==> src/rtl/fifo_frame_unpacker_if.sv <==
// ----------------------------------------------------------------------------
// fifo_frame_unpacker_if
//   Bundles the FIFO read side and the beat output side of the frame unpacker.
//   Parameters: DW = FIFO word width, BW = output beat width.
//   Signals:
//     drain_en        permits new frame reads
//     fifo_empty      FIFO read-side empty flag
//     fifo_r_enable   FIFO read request, one cycle per word
//     data_from_fifo  FIFO read data, valid the cycle after fifo_r_enable
//     out_valid/out_ready/out_data/out_chan/out_last  beat stream
//     err_len         one-cycle pulse when a frame is dropped for its length
//     frame_cnt       count of frames fully delivered
//   Modports: master = the unpacker, slave = the FIFO/consumer environment.
// ----------------------------------------------------------------------------
interface fifo_frame_unpacker_if #(
   parameter int unsigned DW = 140,
   parameter int unsigned BW = 16
);
   logic          drain_en;
   logic          fifo_empty;
   logic          fifo_r_enable;
   logic [DW-1:0] data_from_fifo;
   logic          out_valid;
   logic          out_ready;
   logic [BW-1:0] out_data;
   logic [3:0]    out_chan;
   logic          out_last;
   logic          err_len;
   logic [15:0]   frame_cnt;

   modport master (
      input  drain_en, fifo_empty, data_from_fifo, out_ready,
      output fifo_r_enable, out_valid, out_data, out_chan, out_last,
             err_len, frame_cnt
   );

   modport slave (
      output drain_en, fifo_empty, data_from_fifo, out_ready,
      input  fifo_r_enable, out_valid, out_data, out_chan, out_last,
             err_len, frame_cnt
   );
endinterface

==> src/rtl/fifo_frame_unpacker.sv <==
// ----------------------------------------------------------------------------
// fifo_frame_unpacker
//   Reads one frame word at a time from a FIFO and emits its payload as a
//   stream of BW-bit beats with valid/ready handshaking.
//   Word format: [139:136] chan, [135:132] nbeats, [131:128] reserved,
//   [127:0] payload, beat k = payload[16k+15:16k]. Frames with nbeats of 0
//   or above 8 are dropped and flagged with a one-cycle err_len pulse.
//   Ports:
//     clk_out  FIFO read-side clock, all logic on its rising edge
//     rst      synchronous active-high reset
//     bus      fifo_frame_unpacker_if.master (FIFO side + beat output side)
// ----------------------------------------------------------------------------
module fifo_frame_unpacker #(
   parameter int unsigned DW = 140,
   parameter int unsigned BW = 16
) (
   input logic                   clk_out,
   input logic                   rst,
   fifo_frame_unpacker_if.master bus
);
   localparam int unsigned NB_MAX = 8;
   localparam int unsigned PW     = NB_MAX * BW;

   typedef enum logic [1:0] {
      S_IDLE,
      S_WAIT,
      S_SEND
   } state_t;

   state_t        r_state;
   logic [PW-1:0] r_frame;
   logic [3:0]    r_chan;
   logic [3:0]    r_nbeats;
   logic [2:0]    r_idx;
   logic          r_out_valid;
   logic          r_out_last;
   logic [BW-1:0] r_out_data;
   logic          r_err_len;
   logic [15:0]   r_frame_cnt;

   logic [3:0]    w_word_chan;
   logic [3:0]    w_word_nbeats;
   logic          w_word_legal;
   logic [2:0]    w_next_idx;
   logic          w_rd;

   assign w_word_chan   = bus.data_from_fifo[DW-1 -: 4];
   assign w_word_nbeats = bus.data_from_fifo[DW-5 -: 4];
   assign w_word_legal  = (w_word_nbeats != 4'd0) && (w_word_nbeats <= 4'd8);
   assign w_next_idx    = r_idx + 3'd1;

   // Read request is combinational in IDLE; gating with rst keeps it low
   // even before the first reset edge has put the FSM into IDLE.
   assign w_rd = (r_state == S_IDLE) && bus.drain_en && !bus.fifo_empty && !rst;

   always_ff @(posedge clk_out) begin
      if (rst) begin
         r_state     <= S_IDLE;
         r_frame     <= '0;
         r_chan      <= '0;
         r_nbeats    <= '0;
         r_idx       <= '0;
         r_out_valid <= 1'b0;
         r_out_last  <= 1'b0;
         r_out_data  <= '0;
         r_err_len   <= 1'b0;
         r_frame_cnt <= '0;
      end else begin
         r_err_len <= 1'b0;
         unique case (r_state)
            S_IDLE: begin
               if (w_rd) r_state <= S_WAIT;
            end
            S_WAIT: begin
               r_frame  <= bus.data_from_fifo[PW-1:0];
               r_chan   <= w_word_chan;
               r_nbeats <= w_word_nbeats;
               r_idx    <= '0;
               if (w_word_legal) begin
                  // Beat 0 is presented straight from the FIFO word so it
                  // appears in the first SEND cycle.
                  r_state     <= S_SEND;
                  r_out_valid <= 1'b1;
                  r_out_data  <= bus.data_from_fifo[BW-1:0];
                  r_out_last  <= (w_word_nbeats == 4'd1);
               end else begin
                  r_state   <= S_IDLE;
                  r_err_len <= 1'b1;
               end
            end
            S_SEND: begin
               if (bus.out_ready) begin
                  if (r_out_last) begin
                     r_state     <= S_IDLE;
                     r_out_valid <= 1'b0;
                     r_out_last  <= 1'b0;
                     r_out_data  <= '0;
                     r_frame_cnt <= r_frame_cnt + 16'd1;
                  end else begin
                     r_idx      <= w_next_idx;
                     r_out_data <= r_frame[BW*w_next_idx +: BW];
                     r_out_last <= ({1'b0, w_next_idx} == (r_nbeats - 4'd1));
                  end
               end
            end
            default: r_state <= S_IDLE;
         endcase
      end
   end

   assign bus.fifo_r_enable = w_rd;
   assign bus.out_valid     = r_out_valid;
   assign bus.out_data      = r_out_data;
   assign bus.out_chan      = r_chan;
   assign bus.out_last      = r_out_last;
   assign bus.err_len       = r_err_len;
   assign bus.frame_cnt     = r_frame_cnt;
endmodule

==> src/flat_wrapper.sv <==
// flat-port wrapper written by rule: the top's interface ports become plain ports
module fifo_frame_unpacker_flat 
#(
   parameter int unsigned DW = 140,
   parameter int unsigned BW = 16
)
  (clk_out, rst, bus_drain_en, bus_fifo_empty, bus_data_from_fifo, bus_out_ready, bus_fifo_r_enable, bus_out_valid, bus_out_data, bus_out_chan, bus_out_last, bus_err_len, bus_frame_cnt);
  fifo_frame_unpacker_if #(.DW(DW), .BW(BW)) bus_i ();
  input logic clk_out;
  input logic rst;
  input wire logic [$bits(bus_i.drain_en)-1:0] bus_drain_en;
  input wire logic [$bits(bus_i.fifo_empty)-1:0] bus_fifo_empty;
  input wire logic [$bits(bus_i.data_from_fifo)-1:0] bus_data_from_fifo;
  input wire logic [$bits(bus_i.out_ready)-1:0] bus_out_ready;
  output wire logic [$bits(bus_i.fifo_r_enable)-1:0] bus_fifo_r_enable;
  output wire logic [$bits(bus_i.out_valid)-1:0] bus_out_valid;
  output wire logic [$bits(bus_i.out_data)-1:0] bus_out_data;
  output wire logic [$bits(bus_i.out_chan)-1:0] bus_out_chan;
  output wire logic [$bits(bus_i.out_last)-1:0] bus_out_last;
  output wire logic [$bits(bus_i.err_len)-1:0] bus_err_len;
  output wire logic [$bits(bus_i.frame_cnt)-1:0] bus_frame_cnt;
  assign bus_i.drain_en = bus_drain_en;
  assign bus_i.fifo_empty = bus_fifo_empty;
  assign bus_i.data_from_fifo = bus_data_from_fifo;
  assign bus_i.out_ready = bus_out_ready;
  assign bus_fifo_r_enable = bus_i.fifo_r_enable;
  assign bus_out_valid = bus_i.out_valid;
  assign bus_out_data = bus_i.out_data;
  assign bus_out_chan = bus_i.out_chan;
  assign bus_out_last = bus_i.out_last;
  assign bus_err_len = bus_i.err_len;
  assign bus_frame_cnt = bus_i.frame_cnt;
  fifo_frame_unpacker #(.DW(DW), .BW(BW)) u_core (.clk_out(clk_out), .rst(rst), .bus(bus_i));
endmodule
==> config.mk <==
export PLATFORM = ihp-sg13g2
export DESIGN_NAME = fifo_frame_unpacker_flat
export DESIGN_NICKNAME = d
export VERILOG_FILES = /design/src/rtl/fifo_frame_unpacker_if.sv /design/src/rtl/fifo_frame_unpacker.sv /design/src/flat_wrapper.sv
export SDC_FILE = /design/constraint.sdc
export NUM_CORES = 1
export LEC_CHECK = 0
export ABC_AREA = 1
export BUFFER_PORTS_ARGS = -buffer_cell sg13g2_buf_4
export CAP_MARGIN = 10
export CORE_MARGIN = 25
export CORE_UTILIZATION = 59
export DETAILED_ROUTE_END_ITERATION = 7
export GPL_TIMING_DRIVEN = 0
export PLACE_DENSITY_LB_ADDON = 0.05
export SYNTH_ARGS = -nofsm -noshare
export SYNTH_HDL_FRONTEND = slang
export SYNTH_SLANG_ARGS = --single-unit
export TNS_END_PERCENT = 10
==> constraint.sdc <==
create_clock -name clk_out -period 2.85 [get_ports clk_out]
set_input_delay 0.285 -clock clk_out [delete_from_list [all_inputs] [get_ports clk_out]]
set_output_delay 0.285 -clock clk_out [all_outputs]
set_load 0.05 [all_outputs]
==> flow_metrics.tcl, run 1 <==
set metrics [dict create \
    status "finished with violations" \
    failed_checks "max-fanout violations" \
    route.detailed.drc 0 \
    layout_commonest_cell "buf_4" \
    hold_class "in2reg" \
    drive_gt1_share_pct 16.6 \
    cts_sinks 176 \
    yosysSeqAreaShare_pct 57.5 \
    dr.pass1.iters 4 \
    fill_cells 879 \
    internal_power_mw 5.36 \
    port_buffers 179 \
    grt_pass1_wl_um 63000 \
    dp_hpwl_um 33700 \
    dp_slack_ns 0.921 \
    core_sq_mm 0.0246 \
    gp_congestion 0.535 \
    relSlewSlack_pct 89.2 \
    path_delay_family "buffers and inverters" \
    clk_pin_slew_ns 0.03 \
    hold_slack_ns 0.0511 \
    grt_antenna_before_repair 0 \
    skew_ns 0.00414 \
    synth_cell_types 25 \
    wl_um 42100 \
    slowest_stage "buf_1" \
    yosys_warnings 1 \
    cts_buffer_depth 3 \
    overflow 0 \
    synth_area_sq_mm 0.0150 \
    antennaDiodeCount 0 \
    clock_latency_ns 0.37 \
    final_nets 1569 \
    place_inst 1373 \
    syn_avg_cell_area_sq_um 15.8 \
    start_util_pct 60.9 \
    p_switching_mw 1.13 \
    fin_setup_tns_ns 0 \
    layout_common_cells "buf_4, inv_1, dfrbpq_1, tiehi, a21oi_1" \
    p_sw_share_pct 17.4 \
    ios 185 \
    htreeDepth 5 \
    grtUsageTotal_pct 12.6 \
    cts_tree "done" \
    fmax_mhz 489 \
    post_drt_via_cell_ratio 5.88 \
    routedWlPerCell_um 29.3 \
    cts_setup_buffers 0 \
    worst_pin_slew_ns 0.272 \
    drv_slew 0 \
    ctsResizeCount 0 \
    reg2reg_depth 14 \
    p_comb_share_pct 6.8 \
    ys_top_cells_by_area "dfrbpq_1, a21oi_1, o21ai_1" \
    drv_fanout 1 \
    criticalPathCategory "reg2reg" \
    cp_max_fo 8 \
    fp.dieArea_sq_mm 0.0439 \
    setup_ws_ns 0.804 \
    rsz0062_at_grt "no" \
    r2r_setup_slack_ns 0.80 \
    cpMostUsedCell "buf_1" \
    critPathCaptureType "flop" \
    ir_worst_vdd_uv 5170 \
    max_stage_delay_ns 0.20 \
    yosysTopAreaCell "dfrbpq_1" \
    cts_buffers 49 \
    hold_depth 2 \
    first_iter_violations 704 \
    cp_data_required_time_ns 3.10 \
    min_period_over_period_pct 71.8 \
    instances_no_fill 1438 \
    setup_viol 0 \
    die_w_um 209 \
    period_minus_slack_ns 2.05 \
    cts_hold_buf 0 \
    fin_util_pct 85.2 \
    path_depth 14 \
    leakage_nw 396 \
    rows 41 \
    fp.dieH_um 209 \
    seqPwrFrac_pct 54.6 \
    synth_cells 947 \
    vias 8449 \
    powerDensity_mw_per_mm2 309 \
    clkPwrFrac_pct 38.5 \
    area_delta_synth_final_pct 39.9 \
    ant_nets 0 \
    finalHoldViolCount 0 \
    path_buf_inv 8 \
    crit_chain "buf_1 -> nand2_1 -> inv_1 -> nor2b_1 -> nor2_1 -> buf_2 -> buf_1 -> inv_1 -> buf_1 -> buf_2 -> buf_1 -> nand3_1 -> nand3_1 -> a21oi_1" \
    synth-seq-cells 176 \
    root_buffer "buf_8" \
    grt_pass1_vias 8516 \
    yosysTopAreaCellShare_pct 57.5 \
    start_kind "flop" \
    drv_cap 0 \
    tapCellCount 0 \
    arrival_ns 2.29 \
    grt_max_degree 17 \
]
per-stage QoR:
step | cell area [sq um] | total power [mW]
after floorplan | 16300 | 3.76
after CTS | 21000 | 6.47
after global routing | 21000 | 6.63
after global placement | 18900 | 3.96
after detailed placement | 19400 | 4.00
final | 21000 | 6.49
power groups by stage:
stage                     clock, mW  combinational, mW  sequential, mW
after floorplan                   0              0.182            3.58
after global placement            0              0.394            3.57
after detailed placement          0              0.426            3.57
after CTS                      2.50              0.432            3.54
after global routing           2.60              0.482            3.55
final                          2.50              0.443            3.54
registers in the layout, indices dropped and copies added, names as in the netlist:
register,count
u_core.bus.err_len,1
u_core.bus.frame_cnt,16
u_core.bus.out_chan,4
u_core.bus.out_data,16
u_core.bus.out_last,1
u_core.bus.out_valid,1
u_core.r_frame,128
u_core.r_idx,3
u_core.r_nbeats,4
u_core.r_state,2
cell families after synthesis:
kind of cell | after synthesis | synth area share (%)
other cells | 1 | 0.0484
simple gates | 136 | 7.90
flops | 176 | 57.5
compound gates | 396 | 24.7
buf+inv | 234 | 9.44
xor+xnor | 4 | 0.387
synth_stat cells:
cell	number
nor2_1	33
nor3_2	2
a21oi_1	175
nand2b_2	1
buf_2	2
nor2b_2	1
nor2b_1	3
inv_4	1
dfrbpq_1	176
nor2_2	2
inv_1	160
nand2_1	17
xnor2_1	3
nand3_1	51
tiehi	1
nor4_1	4
nor3_1	17
and2_1	1
nand4_1	3
a22oi_1	63
a21o_1	1
xor2_1	1
buf_1	71
nand2_2	1
o21ai_1	157
path summary, 6_finish.rpt:
kind | start | end
worst max-delay path | u_core.r_idx[0] | u_core.bus.out_data[7]
worst min-delay path | bus_fifo_empty | u_core.r_state[0]
worst max register to register | u_core.r_idx[0] | u_core.bus.out_data[7]
worst min register to register | u_core.bus.frame_cnt[13] | u_core.bus.frame_cnt[13]
layer usage:
layer / up-vias / GRT usage, % / wire [um]
Metal5: - / 0 / 57
Metal4: 6 / 1.05 / 3290
Metal3: 456 / 19.8 / 18400
Metal2: 3830 / 31.0 / 20300
Metal1: 4157 / - / -
cell type report:
class | instances | area [sq um] | area share [%]
Multi-Input combinational cell | 536 | 4950 | 23.6
Tie cell | 176 | 1280 | 6.09
Clock inverter | 16 | 87.1 | 0.415
Buffer | 73 | 533 | 2.54
Inverter | 161 | 882 | 4.20
Sequential cell | 176 | 8620 | 41.1
Timing Repair Buffer | 251 | 3120 | 14.9
Clock buffer | 49 | 1500 | 7.17
Power figures use the tool's default switching activity.
==> run 2, diff against run 1 <==
CORE_UTILIZATION = 55   (was 59)
clock period = 1.9 ns   (was 2.85 ns; I/O delays follow)
==> run 2 against run 1 <==
Against the previous run: the flow still finishes with violations (max-fanout violations); final cell count is 8.8% higher; sequential power is 50% higher; clock skew grew 0.0033 ns; critical path depth unchanged; critical endpoint is now u_core.bus.out_data[10]; highest routed layer unchanged.
==> flow_metrics.tcl, run 2 (same netlist as run 1, synthesis figures left out) <==
set metrics [dict create \
    fmax_mhz 555 \
    vias 9211 \
    hold_path_end "u_core.r_frame[110]" \
    hold_class "in2reg" \
    failed_checks "max-fanout violations" \
    die_w_um 215 \
    r2r-start "u_core.r_idx[0]" \
    hold_depth 3 \
    dr.pass1.iters 6 \
    finalHoldViolCount 0 \
    grt_pass1_wl_um 67900 \
    leakage_nw 443 \
    r2r_setup_slack_ns 0.14 \
    dp_hpwl_um 33600 \
    criticalPathCategory "in2reg" \
    cts_tree "done" \
    root_buffer "buf_8" \
    min_period_over_period_pct 94.9 \
    cts_setup_buffers 0 \
    routedWlPerCell_um 29.5 \
    setup_viol 0 \
    hold_slack_ns 0.0124 \
    largest-register "u_core.r_frame" \
    antennaDiodeCount 0 \
    clock_latency_ns 0.37 \
    rows 43 \
    instances_no_fill 1565 \
    drv_fanout 1 \
    worst_pin_slew_ns 0.277 \
    drv_cap 0 \
    ios 185 \
    grt_max_degree 17 \
    r2r_end "u_core.bus.out_data[12]" \
    gp_congestion 0.528 \
    cts_buffers 49 \
    drive_gt1_share_pct 15.7 \
    start_util_pct 56.0 \
    port_buffers 179 \
    fin_util_pct 86.2 \
    start_kind "input pin" \
    layout_commonest_cell "buf_4" \
    powerDensity_mw_per_mm2 431 \
    post_drt_via_cell_ratio 5.89 \
    min_from "bus_data_from_fifo[110]" \
    arrival_ns 2.05 \
    core_sq_mm 0.0268 \
    status "finished with violations" \
    layout_common_cells "buf_4, dfrbpq_1, tiehi" \
    wl_um 46200 \
    cts_buffer_depth 3 \
    route.detailed.drc 0 \
    cts_sinks 176 \
    overflow 0 \
    drv_slew 0 \
    place_inst 1373 \
    critPathCaptureType "flop" \
    grt_pass1_vias 9064 \
    period_minus_slack_ns 1.80 \
    relSlewSlack_pct 89.0 \
    cp_data_required_time_ns 2.15 \
    reg2reg_depth 14 \
    first_iter_violations 809 \
    cp_max_fo 8 \
    htreeDepth 5 \
    rsz0062_at_grt "yes" \
    grtUsageTotal_pct 13.2 \
    final_nets 1696 \
    skew_ns 0.00748 \
    clk_pin_slew_ns 0.03 \
    area_delta_synth_final_pct 53.8 \
    tapCellCount 0 \
    fp.dieH_um 215 \
    fin_total_pwr_mw 9.94 \
    ir_worst_vdd_uv 10100 \
    grt_antenna_before_repair 0 \
    fin_setup_tns_ns 0 \
    ant_nets 0 \
    fp.dieArea_sq_mm 0.0463 \
    largest_reg_flops 128 \
]
run 2: cell count changes in the layout (fill, tap and decap cells not counted):
cell,previous run,this run
buf_1,143,137
inv_2,0,2
dlygate4sd3_1,0,127
buf_2,2,8
inv_1,176,174
run 2: how the worst max path moves through the flow:
stage,from,end,slack (ns),cells after the start
2_1_floorplan,u_core.bus.frame_cnt[1],u_core.bus.frame_cnt[15],0.38,9
3_3_place_gp,bus_data_from_fifo[133],u_core.bus.out_data[10],0.20,11
3_5_place_dp,u_core.r_idx[0],u_core.bus.out_data[12],-0.10,14
4_1_cts,u_core.r_idx[0],u_core.bus.out_data[12],0.03,14
5_1_grt,u_core.r_state[1],u_core.bus.frame_cnt[15],-0.02,9
6_report,bus_data_from_fifo[133],u_core.bus.out_data[10],0.1,14
run 2: power by group:
group	switching, mW	total [mW]	internal (mW)
Clock	1.25	3.77	2.52
Sequential	0.0769	5.32	5.24
Combinational	0.433	0.851	0.418
run 2: final cells by class:
class                           instances  area, sq um
Inverter                              161          885
Sequential cell                       176         8620
Tie cell                              176         1280
Multi-Input combinational cell        536         4950
Clock buffer                           49         1500
Clock inverter                         16         87.1
Buffer                                 73          535
Fill cell                             909         3690
Timing Repair Buffer                  378         5200
run 2: metal layers:
metal   track usage, %  vias up  wire, um
Metal1               -     4411         -
Metal2            34.2     4252     22900
Metal3            19.4      546     19200
Metal4            1.16        2      4120
Metal5               0        -         4
run 2: critical path, stage by stage:
cell	delay (ns)
dlygate4sd3_1	0.37
buf_4	0.08
nor2_1	0.09
nand2_1	0.07
xnor2_1	0.12
nand2_1	0.14
nand2_1	0.06
buf_1	0.12
buf_2	0.17
inv_2	0.13
buf_1	0.12
buf_1	0.17
a21oi_1	0.14
a21oi_1	0.08
run 2: per-stage QoR:
step,cell area (sq um),setup WS (ns)
final,23100,0.0971
after floorplan,16300,0.380
after detailed placement,19400,-0.101
after global placement,18900,0.195
after CTS,23000,0.0262
after global routing,23100,-0.0236
run 2: what timing repair did:
item                       in CTS  in global routing
pin swaps                       1                  4
hold buffers                  125                  2
setup endpoints to repair       7                 13
resized for setup               2                  6
hold endpoints to repair      124                  2
==> run 3, diff against run 2 <==
CORE_ASPECT_RATIO = 1.75   (was default)
==> run 3 against run 2 <==
Against the previous run: the flow still finishes with violations (max-fanout violations); via count rose by 0.40%; final cell count did not move; global-route usage rose by 0.17 points; combinational power rose by 0.8%; die area rose by 1.4%; non-clock buffer count did not move; critical endpoint is now u_core.bus.out_data[12]; largest cell class unchanged; highest routed layer unchanged.
==> flow_metrics.tcl, run 3 (same netlist as run 1, synthesis figures left out) <==
set metrics [dict create \
    drv_fanout 1 \
    p_switching_mw 1.75 \
    grtUsageTotal_pct 13.4 \
    cp-startpoint "u_core.r_idx[1]" \
    internal_power_mw 8.18 \
    setup_viol 0 \
    antennaDiodeCount 0 \
    status "finished with violations" \
    clkPwrFrac_pct 37.8 \
    root_buffer "buf_8" \
    fill_cells 894 \
    seqPwrFrac_pct 53.5 \
    finalHoldViolCount 0 \
    r2r_end "u_core.bus.out_data[12]" \
    fin_total_pwr_mw 9.93 \
    grt_antenna_before_repair 0 \
    powerDensity_mw_per_mm2 430 \
    criticalPathCategory "reg2reg" \
    largest-register "u_core.r_frame" \
    layout_commonest_cell "buf_4" \
    min_from "bus_data_from_fifo[89]" \
    p_sw_share_pct 17.6 \
    r2r_setup_slack_ns 0.1 \
    cp_data_required_time_ns 2.14 \
    layout_common_cells "buf_4, tiehi, a21oi_1, dfrbpq_1, inv_1" \
    drive_gt1_share_pct 15.8 \
    ios 185 \
    failed_checks "max-fanout violations" \
    routedWlPerCell_um 30.1 \
    critPathCaptureType "flop" \
    fp.dieArea_sq_mm 0.0469 \
    tapCellCount 0 \
    rows 57 \
    reg2reg_depth 13 \
    dr.pass1.iters 5 \
    ant_nets 0 \
    leakage_nw 447 \
    start_util_pct 56.0 \
    drv_cap 0 \
    cts_sinks 176 \
    cp_max_fo 8 \
    wl_um 47200 \
    relSlewSlack_pct 88.8 \
    largest_reg_flops 128 \
    p_comb_share_pct 8.6 \
    dpl-instance-area_sq_mm 0.0194 \
    skew_ns 0.00436 \
    core_sq_mm 0.0268 \
    grt_pass1_vias 9269 \
    worst_pin_slew_ns 0.282 \
    ir_worst_vdd_uv 14100 \
    final_area_sq_mm 0.0231 \
    period_minus_slack_ns 1.80 \
    setup_ws_ns 0.0963 \
    cts_tree "done" \
    gp_congestion 0.531 \
    overflow 0 \
    dp_slack_ns -0.170 \
    fp.dieH_um 268 \
    critical_path.endpoint "u_core.bus.out_data[12]" \
    cts_buffer_depth 3 \
    route.detailed.drc 0 \
    port_buffers 179 \
    clock_latency_ns 0.37 \
    post_drt_via_cell_ratio 5.91 \
    start_kind "flop" \
    grt_max_degree 17 \
    clk_pin_slew_ns 0.03 \
    rsz0062_at_grt "yes" \
    arrival_ns 2.05 \
    cts_buffers 49 \
    drv_slew 0 \
    fin_util_pct 86.1 \
    die_w_um 175 \
    vias 9248 \
    grt_pass1_wl_um 69900 \
    htreeDepth 5 \
    fmax_mhz 554 \
    hold_class "in2reg" \
    dp_hpwl_um 34000 \
    min_period_over_period_pct 94.9 \
    first_iter_violations 926 \
    r2r-start "u_core.r_idx[1]" \
    area_delta_synth_final_pct 53.8 \
    final_nets 1696 \
]
==> run 3: timing repair <==
| action | 4_1_cts | 5_1_grt |
|---|---|---|
| endpoints found under the setup margin | 7 | 15 |
| endpoints found under the hold margin | 126 | 1 |
| resized for setup | 3 | 6 |
| pin swaps | 1 | 2 |
| setup buffers | 0 | 2 |
| hold buffers | 125 | 1 |
==> run 3: worst min path at each step <==
stage / end / slack (ns) / cells past startpoint
final: u_core.r_frame[89] / 0.009 / 3
after global routing: u_core.r_frame[89] / 0.005 / 3
after CTS: u_core.r_frame[17] / 0.0006 / 3
after detailed placement: u_core.bus.out_valid / 0.30 / 2
after global placement: u_core.bus.out_valid / 0.30 / 2
after floorplan: u_core.r_state[0] / 0.25 / 1
==> run 3: layout make-up <==
class	instances	area (sq um)	share of cell area, %
Clock buffer	49	1500	6.52
Inverter	161	885	3.84
Clock inverter	16	87.1	0.378
Multi-Input combinational cell	536	4950	21.5
Timing Repair Buffer	379	5210	22.6
Tie cell	176	1280	5.54
Buffer	72	526	2.28
Sequential cell	176	8620	37.4
==> run 3: metal layers <==
| layer | wire length, um | GRT usage (%) | vias up | part of all wire [%] |
|---|---|---|---|---|
| Metal1 | - | - | 4429 | - |
| Metal2 | 23800 | 35.5 | 4240 | 50 |
| Metal3 | 18000 | 17.5 | 567 | 38 |
| Metal4 | 5360 | 2.91 | 12 | 11 |
| Metal5 | 30 | 0.00747 | - | 0.064 |
==> run 3: worst max-delay path: stages (launching register included) <==
cell	delay [ns]
dfrbpq_1	0.22
nand2_1	0.08
inv_2	0.08
nor2b_1	0.07
nor2_1	0.04
buf_2	0.09
buf_2	0.13
inv_1	0.09
buf_2	0.15
buf_2	0.13
buf_2	0.15
nand3_1	0.26
nand3_1	0.11
a21oi_1	0.09
==> run 3: power groups by stage <==
stage	Combinational, mW	Sequential, mW	Clock (mW)
2_1_floorplan	0.273	5.37	0
3_3_place_gp	0.591	5.35	0
3_5_place_dp	0.642	5.35	0
4_1_cts	0.815	5.31	3.74
5_1_grt	0.923	5.32	3.92
6_report	0.858	5.31	3.75
==> run 3: through the flow <==
stage,std cells,hold WS [ns],setup TNS [ns]
CTS,1563,0.000608,0
floorplan,1122,0.250,0
global placement,1301,0.304,0
detailed placement,1373,0.304,-0.970
global route,1565,0.00463,-0.0918
finish,1565,0.00946,0
